`src/rtl/bus_arbiter_rr.sv`:
```
// Round-robin bus arbiter: holds a one-hot grant until the slave acks, then rotates priority.
// Optional grant watchdog enabled by defining ARB_TIMEOUT_EN.
module bus_arbiter_rr #(
  parameter int unsigned N       = 4,
  parameter int unsigned TIMEOUT = 16
) (
  input  logic                 clk,
  input  logic                 reset,
  input  logic [N-1:0]         bus_req,
  input  logic                 bus_ack,
  output logic [N-1:0]         bus_grant,
  output logic [$clog2(N)-1:0] grant_id,
  output logic                 busy,
  output logic                 timeout_err
);

  localparam int unsigned IdW = $clog2(N);
  localparam logic [IdW-1:0] LastId = IdW'(N - 1);

  if (N < 2 || TIMEOUT < 4) begin : g_bad_params
    $error("bus_arbiter_rr: N must be >= 2 and TIMEOUT >= 4");
  end

  typedef enum logic {StIdle, StGranted} state_e;

  state_e         state_q, state_d;
  logic [N-1:0]   grant_q, grant_d;
  logic [IdW-1:0] id_q, id_d;
  logic [IdW-1:0] ptr_q, ptr_d;
  logic           busy_q, busy_d;

  // Scan a doubled copy of the request vector so the wrap past N-1 needs no modulo.
  logic [2*N-1:0] req_2x;
  logic [IdW:0]   scan_idx;
  logic [IdW-1:0] win_id;
  logic           found;

  always_comb begin
    req_2x   = {bus_req, bus_req};
    scan_idx = '0;
    win_id   = '0;
    found    = 1'b0;
    for (int unsigned off = 0; off < N; off++) begin
      scan_idx = {1'b0, ptr_q} + (IdW + 1)'(off);
      if (!found && req_2x[scan_idx]) begin
        found  = 1'b1;
        win_id = (scan_idx >= (IdW + 1)'(N)) ? IdW'(scan_idx - (IdW + 1)'(N)) : IdW'(scan_idx);
      end
    end
  end

  logic expired;

`ifdef ARB_TIMEOUT_EN
  localparam int unsigned CntW = $clog2(TIMEOUT + 1);

  // cnt_q holds the number of the current GRANTED cycle (1 in the first one).
  logic [CntW-1:0] cnt_q, cnt_d;
  logic            tmo_q, tmo_d;

  assign expired = (cnt_q == CntW'(TIMEOUT));

  always_comb begin
    cnt_d = cnt_q;
    tmo_d = 1'b0;
    if (state_q == StIdle) begin
      if (|bus_req) cnt_d = CntW'(1);
    end else if (!bus_ack) begin
      if (expired) tmo_d = 1'b1;
      else         cnt_d = cnt_q + 1'b1;
    end
  end

  always_ff @(posedge clk) begin
    if (reset) begin
      cnt_q <= '0;
      tmo_q <= 1'b0;
    end else begin
      cnt_q <= cnt_d;
      tmo_q <= tmo_d;
    end
  end

  assign timeout_err = tmo_q;
`else
  assign expired     = 1'b0;
  assign timeout_err = 1'b0;
`endif

  always_comb begin
    state_d = state_q;
    grant_d = grant_q;
    id_d    = id_q;
    ptr_d   = ptr_q;
    busy_d  = busy_q;
    unique case (state_q)
      StIdle: begin
        if (|bus_req) begin
          state_d         = StGranted;
          grant_d         = '0;
          grant_d[win_id] = 1'b1;
          id_d            = win_id;
          busy_d          = 1'b1;
        end
      end
      StGranted: begin
        // Ack takes priority over expiry; both release and rotate identically.
        if (bus_ack || expired) begin
          state_d = StIdle;
          grant_d = '0;
          id_d    = '0;
          busy_d  = 1'b0;
          ptr_d   = (id_q == LastId) ? '0 : id_q + 1'b1;
        end
      end
      default: state_d = StIdle;
    endcase
  end

  always_ff @(posedge clk) begin
    if (reset) begin
      state_q <= StIdle;
      grant_q <= '0;
      id_q    <= '0;
      ptr_q   <= '0;
      busy_q  <= 1'b0;
    end else begin
      state_q <= state_d;
      grant_q <= grant_d;
      id_q    <= id_d;
      ptr_q   <= ptr_d;
      busy_q  <= busy_d;
    end
  end

  assign bus_grant = grant_q;
  assign grant_id  = id_q;
  assign busy      = busy_q;

endmodule

```
`config.mk`:
```
export PLATFORM = ihp-sg13g2
export DESIGN_NAME = bus_arbiter_rr
export DESIGN_NICKNAME = d
export VERILOG_FILES = /design/src/rtl/bus_arbiter_rr.sv
export SDC_FILE = /design/constraint.sdc
export NUM_CORES = 1
export LEC_CHECK = 0
export ABC_AREA = 0
export BUFFER_PORTS_ARGS = -buffer_cell sg13g2_buf_2
export CAP_MARGIN = 20
export CORE_AREA = 24 24 87 90
export DETAILED_ROUTE_END_ITERATION = 8
export DIE_AREA = 0 0 111 114
export HOLD_SLACK_MARGIN = 0.15
export SLEW_MARGIN = 40
export SYNTH_ARGS = -nofsm -noshare
export SYNTH_HDL_FRONTEND = slang
export SYNTH_SLANG_ARGS = --single-unit
```
`constraint.sdc`:
```
create_clock -name clk -period 1.22 [get_ports clk]
set_input_delay 0.061 -clock clk [delete_from_list [all_inputs] [get_ports clk]]
set_output_delay 0.061 -clock clk [all_outputs]
set_load 0.01 [all_outputs]
```
==> results of run 1 <==
==> worst min-delay path: cells and delay by family <==
kind            cells  cell delay [ns]
simple gates        3             0.19
compound gates      1             0.04
buf+inv             1             0.06
==> stage by stage <==
step                      worst slack, ns  std cells
after CTS                           0.278         89
after global routing                0.160         89
final                               0.257         89
after floorplan                     0.399         73
after global placement              0.332         85
after detailed placement            0.299         85
==> routing by layer <==
metal	vias up	part of all wire, %	track usage (%)
Metal1	268	-	-
Metal2	218	53	5.63
Metal3	4	46	3.84
Metal4	0	0.94	0
Metal5	-	0	0
==> cell type report <==
class	instances	share of cell area, %
repair buffers	14	11.0
multi-input cells	47	38.2
tie cells	11	6.56
flip-flops and latches	10	40.2
clock buffers	3	2.24
inverters	4	1.79
==> path summary, 6_finish.rpt <==
| check | cells past startpoint | startpoint | end | slack (ns) |
|---|---|---|---|---|
| max | 4 | ptr_q[1] | bus_grant[1] | 0.26 |
| min | 5 | bus_ack | ptr_q[1] | 0.23 |
| max reg2reg | 4 | ptr_q[1] | bus_grant[1] | 0.26 |
| min reg2reg | 2 | bus_grant[2] | bus_grant[2] | 0.29 |
==> state kept, by name, indices dropped and copies added, names as in the netlist <==
name / cells
bus_grant: 4
busy: 1
state_q: 1
ptr_q: 2
grant_id: 2
==> cell usage after synthesis, types with 2 or more instances <==
master,n,area [um2]
dfrbpq_1,10,490
a21oi_1,8,72.6
nand2_1,6,43.5
o21ai_1,6,54.4
nor2_1,5,36.3
inv_1,4,21.8
nand2b_1,4,36.3
nand3_1,4,36.3
nor3_1,2,18.1
or3_1,2,25.4
==> timing repair <==
item	in CTS	in global routing
endpoints found under the setup margin	0	0
hold buffers	1	0
hold endpoints to repair	5	0
==> power groups by stage <==
| stage | Clock, mW | Sequential (mW) | Combinational (mW) |
|---|---|---|---|
| 4_1_cts | 0.120 | 0.472 | 0.0796 |
| 5_1_grt | 0.135 | 0.473 | 0.0899 |
| 3_5_place_dp | 0 | 0.480 | 0.0773 |
| 3_3_place_gp | 0 | 0.479 | 0.0763 |
| 6_report | 0.114 | 0.472 | 0.0794 |
| 2_1_floorplan | 0 | 0.480 | 0.0440 |
==> logic make-up (layout without fill, tap and decap cells) <==
kind of cell              after synthesis  count (layout)  share of synthesized area (%)
buffers and inverters                   5              21                           2.91
and+or+nand+nor                        29              29                           27.6
AOI/OAI and AO/OA                      16              16                           15.5
other                                   2              11                           1.45
DFF                                    10              10                           49.1
xor gates and xnor gates                1               1                           1.45
muxes                                   1               1                           2.00
==> impl_metrics.csv, run 1 <==
group,metric,value,unit
run_status,outcome,"completed",
timing,drv_fanout,0,
route,drt-total-wl,1.92,mm
setup_path,critPathMaxStageDelay,0.28,ns
layout,layout.nets,98,
grt,antenna_found_initial,0,
cts,ctsLongestPathBuffers,2,
grt,grt_max_degree,9,
power,pwr-share-comb,11.9,%
power,p_sw_share,17.7,%
layout,multiInputGateArea,464,um2
route,routedWlPerCell,21.5,um
route,wl_metal3,875,um
floorplanning,fp.dieH,114,um
timing,setup_violations,0,
floorplanning,row_count,16,
power,leakagePower,162,nW
cts,clock-sinks,10,
cts,clk_latency,0.16,ns
flow_run,cap_violations,0,
power,seqPwrFrac,71.0,%
route,drt-vias-per-instance,5.51,
route,drc_errors,0,
layout,final_common_cell,"buf_2",
setup_path,cp-start-kind,"register",
placement,port_buffers,13,
floorplanning,core,3800,um2
min_path,hold_path_class,"in -> reg",
setup_path,critical_path_buf_inv_count,0,
setup_path,cp_cell_sequence,"nand2_1 -> a221oi_1 -> o21ai_1 -> o21ai_1",
floorplanning,taps,0,
grt,grt_first_pass_wirelength,3.15,mm
yosys,syn_avg_cell_area,15.6,um2
power,p_clk_share,17.1,%
grt,grtUsageTotal,2.31,%
cts,cts_buffers,3,
grt,first_global_vias,511,
cts,cts_root_buffer,"buf_2",
layout,area_growth,22.0,%
timing,whs,0.227,ns
setup_path,crit_path_end_kind,"register",
power,p_sw,0.118,mW
setup_path,cpLargestDelayFamily,"compound AO/OA/AOI/OAI gates",
yosys,synth_seq_area_share,49.1,%
timing,finalSetupTns,0,ns
placement,hpwl,1.61,mm
setup_path,cp_data_arrival_time,1.00,ns
cts,htreeDepth,1,
yosys,postSynthCellCount,64,
layout,insertedDiodeCount,0,
yosys,yosysUniqueCellTypes,23,
layout,n_fill_cell,274,
timing,period_share,79.0,%
layout,layout_common_cells,"buf_2, dfrbpq_1, tiehi, a21oi_1",
placement,placed_area,1170,um2
power,intPower,0.548,mW
layout,stdcell_area,1220,um2
timing,timing_hold_violations_final,0,
yosys,syn-cell-area,998,um2
cts,cts_setup_buffers,0,
timing,fin_crit,0.963,ns
setup_path,slowest_stage,"a221oi_1",
timing,rsz0062_at_grt,"no",
layout,layout-drive-gt1-share,20.2,%
route,drt_first_pass_iters,4,
timing,drv_slew,0,
power,ir_worst_vdd,1940,uV
setup_path,crit_type,"reg -> reg",
setup_path,cp_common_cell,"o21ai_1",
route,vias,490,
placement,globalplace.congestion,0.481,
cts,cts_resized,0,
layout,utilization,32.0,%
floorplanning,die_width,111,um
grt,grt.overflow.total,0,
floorplanning,initial_core_util,26.2,%
timing,maxSlewHeadroom,87.7,%
floorplanning,dieArea,12700,um2
timing,fmax,1040,MHz
route,metal4_wirelength,18,um
route,drt_iter0_markers,48,
cts,tritoncts,"built",
yosys,ys_ff_latch,10,
power,p_total,0.665,mW
yosys,yosys_warnings,1,
cts,path_clk_slew,0.06,ns
setup_path,critPathMaxFanout,7,
timing,skew,0.00243,ns
power,power.density,547,nW/um2
setup_path,crit_required,1.25,ns
layout,register_area,490,um2
timing,tightest_slew,0.309,ns
yosys,ys.flop_type,"dfrbpq_1",
route,wl_metal2,1.02,mm
floorplanning,num_io_pins,15,
route,ant_nets,0,
No activity file was read; power rests on OpenSTA's default activity.
==> run 2, diff against run 1 <==
- ABC_AREA: 0 -> 1
- CORE_AREA: 24 24 87 90 -> not set
- CORE_MARGIN: not set -> 24
- CORE_UTILIZATION: not set -> 34
- DIE_AREA: 0 0 111 114 -> not set
- clock period: 1.22 -> 0.82 ns (I/O delays scaled with it)
==> run 2 against run 1 <==
The run now ends with negative setup slack unresolved. Non-clock buffer count increased by 21. Die area is 2.5% lower. Synthesized area grew 35%. Synthesized cell count is 73% higher. Critical path type unchanged. Critical endpoint is now bus_grant[0]. Critical path depth rose by 7. Sequential cell count stayed put. Largest cell class is now multi-input gates. Count of clock-buffer cells in the layout increased by 1.
==> impl_metrics.csv, run 2 <==
group,metric,value,unit
yosys,yosys-top-cells-area,"dfrbpq_1, nand2_1, nand2_2",
setup_path,crit_required,0.86,ns
power,ir_worst_vdd,3370,uV
floorplanning,num_io_pins,15,
floorplanning,dieArea,12300,um2
route,drt_first_pass_iters,4,
yosys,synthMostInstantiatedCell,"nand2_1",
layout,layout-drive-gt1-share,34.6,%
yosys,postSynthCellCount,111,
setup_path,rr_startpoint,"ptr_q[0]",
yosys,yosysUniqueCellTypes,19,
yosys,ys_ff_latch,10,
setup_path,cp_cell_sequence,"buf_1 -> nand2_2 -> nand2_2 -> buf_1 -> nor2_1 -> nor2_2 -> o21ai_1 -> nand2_2 -> nor2_1 -> nor2b_1 -> nor2_1",
run_status,outcome,"finished, violations left",
setup_path,cp-start-kind,"register",
grt,grtUsageTotal,3.00,%
setup_path,cp_data_arrival_time,1.19,ns
floorplanning,core,3800,um2
min_path,hp-start,"bus_ack",
power,p_clk_share,14.9,%
setup_path,crit_path_end_kind,"register",
timing,drv_fanout,0,
yosys,syn-cell-area,1350,um2
layout,area_growth,32.9,%
yosys,syn_avg_cell_area,12.2,um2
yosys,synth_top_cell_by_area,"dfrbpq_1",
min_path,hold-path-endpoint,"state_q",
cts,cts_buffers,3,
power,power.density,705,nW/um2
route,ant_nets,0,
timing,tightest_slew,0.140,ns
power,p_sw,0.320,mW
yosys,synth_seq_area_share,36.2,%
cts,htreeDepth,1,
min_path,hold_path_class,"in -> reg",
power,p_sw_share,25.2,%
layout,final_common_cell,"nand2_1",
setup_path,reg2reg_to,"bus_grant[0]",
layout,largest_register_ff_count,4,
route,routedWlPerCell,16.8,um
run_status,violations,"negative setup slack",
power,leakagePower,132,nW
timing,maxSlewHeadroom,94.4,%
route,wl_metal2,1.45,mm
cts,tritoncts,"built",
floorplanning,row_count,16,
grt,antenna_found_initial,0,
cts,clk_latency,0.16,ns
setup_path,crit_type,"reg -> reg",
timing,setup_violations,7,
setup_path,slowest_stage,"dfrbpq_2",
placement,globalplace.congestion,0.473,
route,drt-total-wl,2.63,mm
power,pwr-share-comb,27.3,%
timing,fin_ws,-0.325,ns
grt,grt_max_degree,9,
power,seqPwrFrac,57.7,%
timing,whs,0.159,ns
floorplanning,taps,0,
cts,cts_root_buffer,"buf_2",
timing,skew,0.000908,ns
route,drt_iter0_markers,21,
yosys,synth_top_area_share,36.2,%
layout,layout_common_cells,"nand2_1, nand2_2, buf_2, buf_1",
timing,rsz0062_at_grt,"yes",
route,wl_metal3,1.10,mm
placement,hpwl,2.14,mm
power,intPower,0.947,mW
cts,clock-sinks,10,
floorplanning,initial_core_util,35.5,%
grt,grt_first_pass_wirelength,4.20,mm
flow_run,cap_violations,0,
timing,period_share,140,%
floorplanning,fp.dieH,111,um
placement,pre_cts_slack,-0.268,ns
setup_path,r2r.worst_path.cells,11,
min_path,min_path_cells,4,
timing,fin_crit,1.15,ns
layout,stdcell_count,156,
cts,ctsLongestPathBuffers,2,
route,drt-vias-per-instance,4.88,
placement,port_buffers,13,
floorplanning,die_width,111,um
timing,timing_hold_violations_final,0,
setup_path,rrSetupSlack,-0.33,ns
yosys,yosys-top-cells-count,"nand2_1, nor2_1, inv_1",
route,vias,762,
placement,dp_cells,144,
grt,first_global_vias,746,
setup_path,critPathMaxFanout,8,
yosys,ys.flop_type,"dfrbpq_1",
layout,layout.nets,164,
timing,drv_slew,0,
cts,path_clk_slew,0.06,ns
yosys,yosys_warnings,1,
route,metal4_wirelength,77,um
layout,insertedDiodeCount,0,
grt,grt.overflow.total,0,
timing,fmax,873,MHz
route,drc_errors,0,
setup_path,critPathMaxStageDelay,0.24,ns
==> run 2: cell count changes after synthesis, sizes merged, moves of 4 or more <==
cell | previous run | this run
nor2 | 5 | 18
nand2b | 4 | 0
inv | 4 | 15
nand2 | 6 | 39
==> run 2: worst max-delay path, delay by kind of cell (launching register included) <==
family	cells	cell delay (ns)
compound gates	1	0.11
flops	1	0.24
buf+inv	2	0.17
simple gates	8	0.50
==> run 2: stage by stage <==
step	TNS [ns]	total power [mW]	area (um2)	util (%)
3_5_place_dp	-1.37	1.04	1620	42.7
4_1_cts	-1.43	1.24	1710	45.0
6_report	-1.75	1.27	1800	47.2
2_1_floorplan	-0.646	0.944	1430	-
5_1_grt	-2.41	1.34	1800	47.2
3_3_place_gp	-1.13	1.03	1620	42.7
==> run 2: how the worst max path moves through the flow <==
| stage | from | to | slack [ns] | cells past startpoint |
|---|---|---|---|---|
| after floorplan | ptr_q[0] | bus_grant[0] | -0.13 | 9 |
| after global placement | ptr_q[0] | bus_grant[1] | -0.22 | 12 |
| after detailed placement | ptr_q[0] | bus_grant[0] | -0.27 | 12 |
| after CTS | ptr_q[0] | bus_grant[1] | -0.28 | 10 |
| after global routing | ptr_q[0] | bus_grant[2] | -0.42 | 12 |
| final | ptr_q[0] | bus_grant[0] | -0.33 | 11 |
==> run 2: power groups by stage <==
stage | sequential (mW) | clock (mW) | combinational, mW
after floorplan | 0.746 | 0 | 0.198
after global placement | 0.742 | 0 | 0.291
after detailed placement | 0.744 | 0 | 0.297
after CTS | 0.732 | 0.198 | 0.314
after global routing | 0.734 | 0.218 | 0.387
final | 0.732 | 0.189 | 0.346
==> run 2: layer usage <==
layer / vias up / track usage (%) / share of wire (%)
Metal2: 328 / 8.29 / 55
Metal3: 10 / 4.21 / 42
Metal1: 424 / - / -
Metal4: 0 / 0 / 2.9
Metal5: - / 0 / 0
==> run 2: what timing repair did <==
item                       in CTS  in global routing
hold endpoints to repair        6                  4
setup endpoints to repair       7                  7
pin swaps                       4                 12
resized for setup               7                 10
setup buffers                   2                  3
hold buffers                    1                  2
==> run 2: cell families after synthesis <==
logic type,Yosys count,share of synthesized area (%)
buf+inv,18,10.9
simple gates,66,40.5
flops,10,36.2
xor+xnor,3,3.22
other cells,2,1.07
compound gates,12,8.05
==> run 2: final cells by class <==
cell class	instances	area, um2
clock buffer	4	34.5
fill	253	2010
inverter	15	92.5
multi-input combinational	81	755
sequential	10	492
tie	11	79.8
timing repair buffer	35	343
==> run 3, diff against run 2 <==
- clock period: 0.82 -> 1.3 ns (I/O delays scaled with it)
==> run 3 against run 2 <==
Count of clock-buffer cells in the layout is 1 lower. Clock power is 43% lower. Clock skew is 0.00072 ns lower. The flow now finishes without violations. Highest routed layer unchanged. Worst setup slack better by 0.46 ns. Sequential cell count stayed put. Die area stayed put. Via count is 9.6% lower.
==> impl_metrics.csv, run 3 (synthesis gave the netlist of run 2 again) <==
group,metric,value,unit
run_status,outcome,"completed",
layout,area_growth,13.7,%
route,wl_metal2,1.26,mm
floorplanning,dieArea,12300,um2
timing,maxSlewHeadroom,87.0,%
floorplanning,core,3800,um2
placement,pre_cts_slack,0.0271,ns
route,drt_first_pass_iters,4,
floorplanning,fp.dieH,111,um
route,ant_nets,0,
cts,ctsLongestPathBuffers,2,
timing,timing_hold_violations_final,0,
cts,clk_latency,0.16,ns
route,drc_errors,0,
power,leakagePower,144,nW
floorplanning,row_count,16,
timing,rsz0062_at_grt,"no",
setup_path,crit_path_end_kind,"register",
layout,insertedDiodeCount,0,
route,metal4_wirelength,13,um
cts,path_clk_slew,0.06,ns
route,drt-vias-per-instance,5.07,
power,p_clk_share,14.7,%
route,drt-total-wl,2.30,mm
timing,fin_crit,1.16,ns
floorplanning,die_width,111,um
setup_path,crit_required,1.34,ns
route,routedWlPerCell,16.9,um
power,p_sw,0.176,mW
layout,final_common_cell,"nand2_1",
power,intPower,0.559,mW
setup_path,cp-start-kind,"register",
setup_path,crit_type,"reg -> reg",
grt,busiest_layer,"Metal2",
power,p_sw_share,24.0,%
timing,period_share,89.4,%
setup_path,critPathMaxFanout,8,
route,drt_iter0_markers,17,
floorplanning,taps,0,
cts,tritoncts,"built",
grt,first_global_vias,699,
grt,grt_first_pass_wirelength,3.96,mm
power,ir_worst_vdd,3760,uV
placement,hpwl,1.97,mm
route,vias,689,
timing,drv_slew,0,
layout,layout_common_cells,"nand2_1, buf_2, nor2_1, inv_1, nand2_2",
grt,use_metal3,4.38,%
power,power.density,478,nW/um2
timing,finalSetupTns,0,ns
layout,layout.nets,145,
timing,setup_violations,0,
grt,grt_max_degree,9,
cts,cts_buffers,3,
grt,grtUsageTotal,2.91,%
cts,cts_root_buffer,"buf_2",
layout,largest_register_ff_count,4,
grt,grtUsagemetal4,0,%
timing,tightest_slew,0.326,ns
timing,fin_ws,0.138,ns
flow_run,cap_violations,0,
timing,fmax,861,MHz
power,pwr-share-comb,22.4,%
grt,grtUsagemetal2,7.64,%
route,wl_metal3,1.03,mm
setup_path,cp_data_arrival_time,1.20,ns
min_path,hold_path_class,"in -> reg",
timing,skew,0.000183,ns
placement,globalplace.congestion,0.477,
layout,layout-drive-gt1-share,24.3,%
floorplanning,initial_core_util,35.5,%
cts,clock-sinks,10,
timing,drv_fanout,0,
cts,htreeDepth,1,
layout,n_fill_cell,259,
power,seqPwrFrac,62.8,%
placement,port_buffers,13,
grt,grt.overflow.total,0,
floorplanning,num_io_pins,15,
grt,antenna_found_initial,0,
## run 3: what timing repair did
| item | CTS | global route |
|---|---|---|
| setup endpoints to repair | 0 | 6 |
| gates resized for setup | 0 | 2 |
| hold buffers | 1 | 0 |
| setup buffers | 0 | 0 |
| hold endpoints to repair | 3 | 0 |
## run 3: final cells by class
class | instances | area (um2) | share of cell area, %
clock buffer | 3 | 27.2 | 1.77
inverter | 15 | 87.1 | 5.67
multi-input combinational | 81 | 700 | 45.6
sequential | 10 | 492 | 32.0
tie | 11 | 79.8 | 5.19
timing repair buffer | 16 | 151 | 9.80
## run 3: path summary, 6_finish.rpt
path                            cells after the start  slack, ns          from      endpoint
worst max-delay path                                9       0.14      ptr_q[0]  bus_grant[0]
worst min-delay path                                4       0.19       bus_ack       state_q
worst max register to register                      9       0.14      ptr_q[0]  bus_grant[0]
worst min register to register                      2       0.31  bus_grant[2]  bus_grant[2]
## run 3: worst max-delay path, cell delays in order, from the launching register on
cell and delay [ns]:
dfrbpq_2 0.26, buf_2 0.14, xnor2_1 0.12, nand2_2 0.06
nand2_2 0.07, o21ai_1 0.13, nand2_2 0.09, nor2_1 0.08
nor2b_1 0.04, nor2_1 0.05
## run 3: power groups by stage
stage,clock network [mW],registers (mW),logic [mW]
after global routing,0.129,0.463,0.189
after floorplan,0,0.470,0.121
after detailed placement,0,0.468,0.163
after CTS,0.112,0.461,0.166
final,0.108,0.462,0.165
after global placement,0,0.467,0.161
## run 3: stage by stage
step           std cells  total power, mW  cell area, um2  util, %  hold WS [ns]
4_1_cts              136            0.739            1530     40.3         0.179
3_3_place_gp         132            0.629            1490     39.2         0.210
5_1_grt              136            0.781            1540     40.4         0.183
6_report             136            0.735            1540     40.4         0.187
2_1_floorplan        120            0.591            1420        -         0.239
3_5_place_dp         132            0.631            1490     39.2         0.207
## run 3: metal layers
| layer | up-vias | share of wire, % |
|---|---|---|
| Metal1 | 386 | - |
| Metal3 | 2 | 45 |
| Metal2 | 301 | 55 |
| Metal4 | 0 | 0.57 |
| Metal5 | - | 0 |
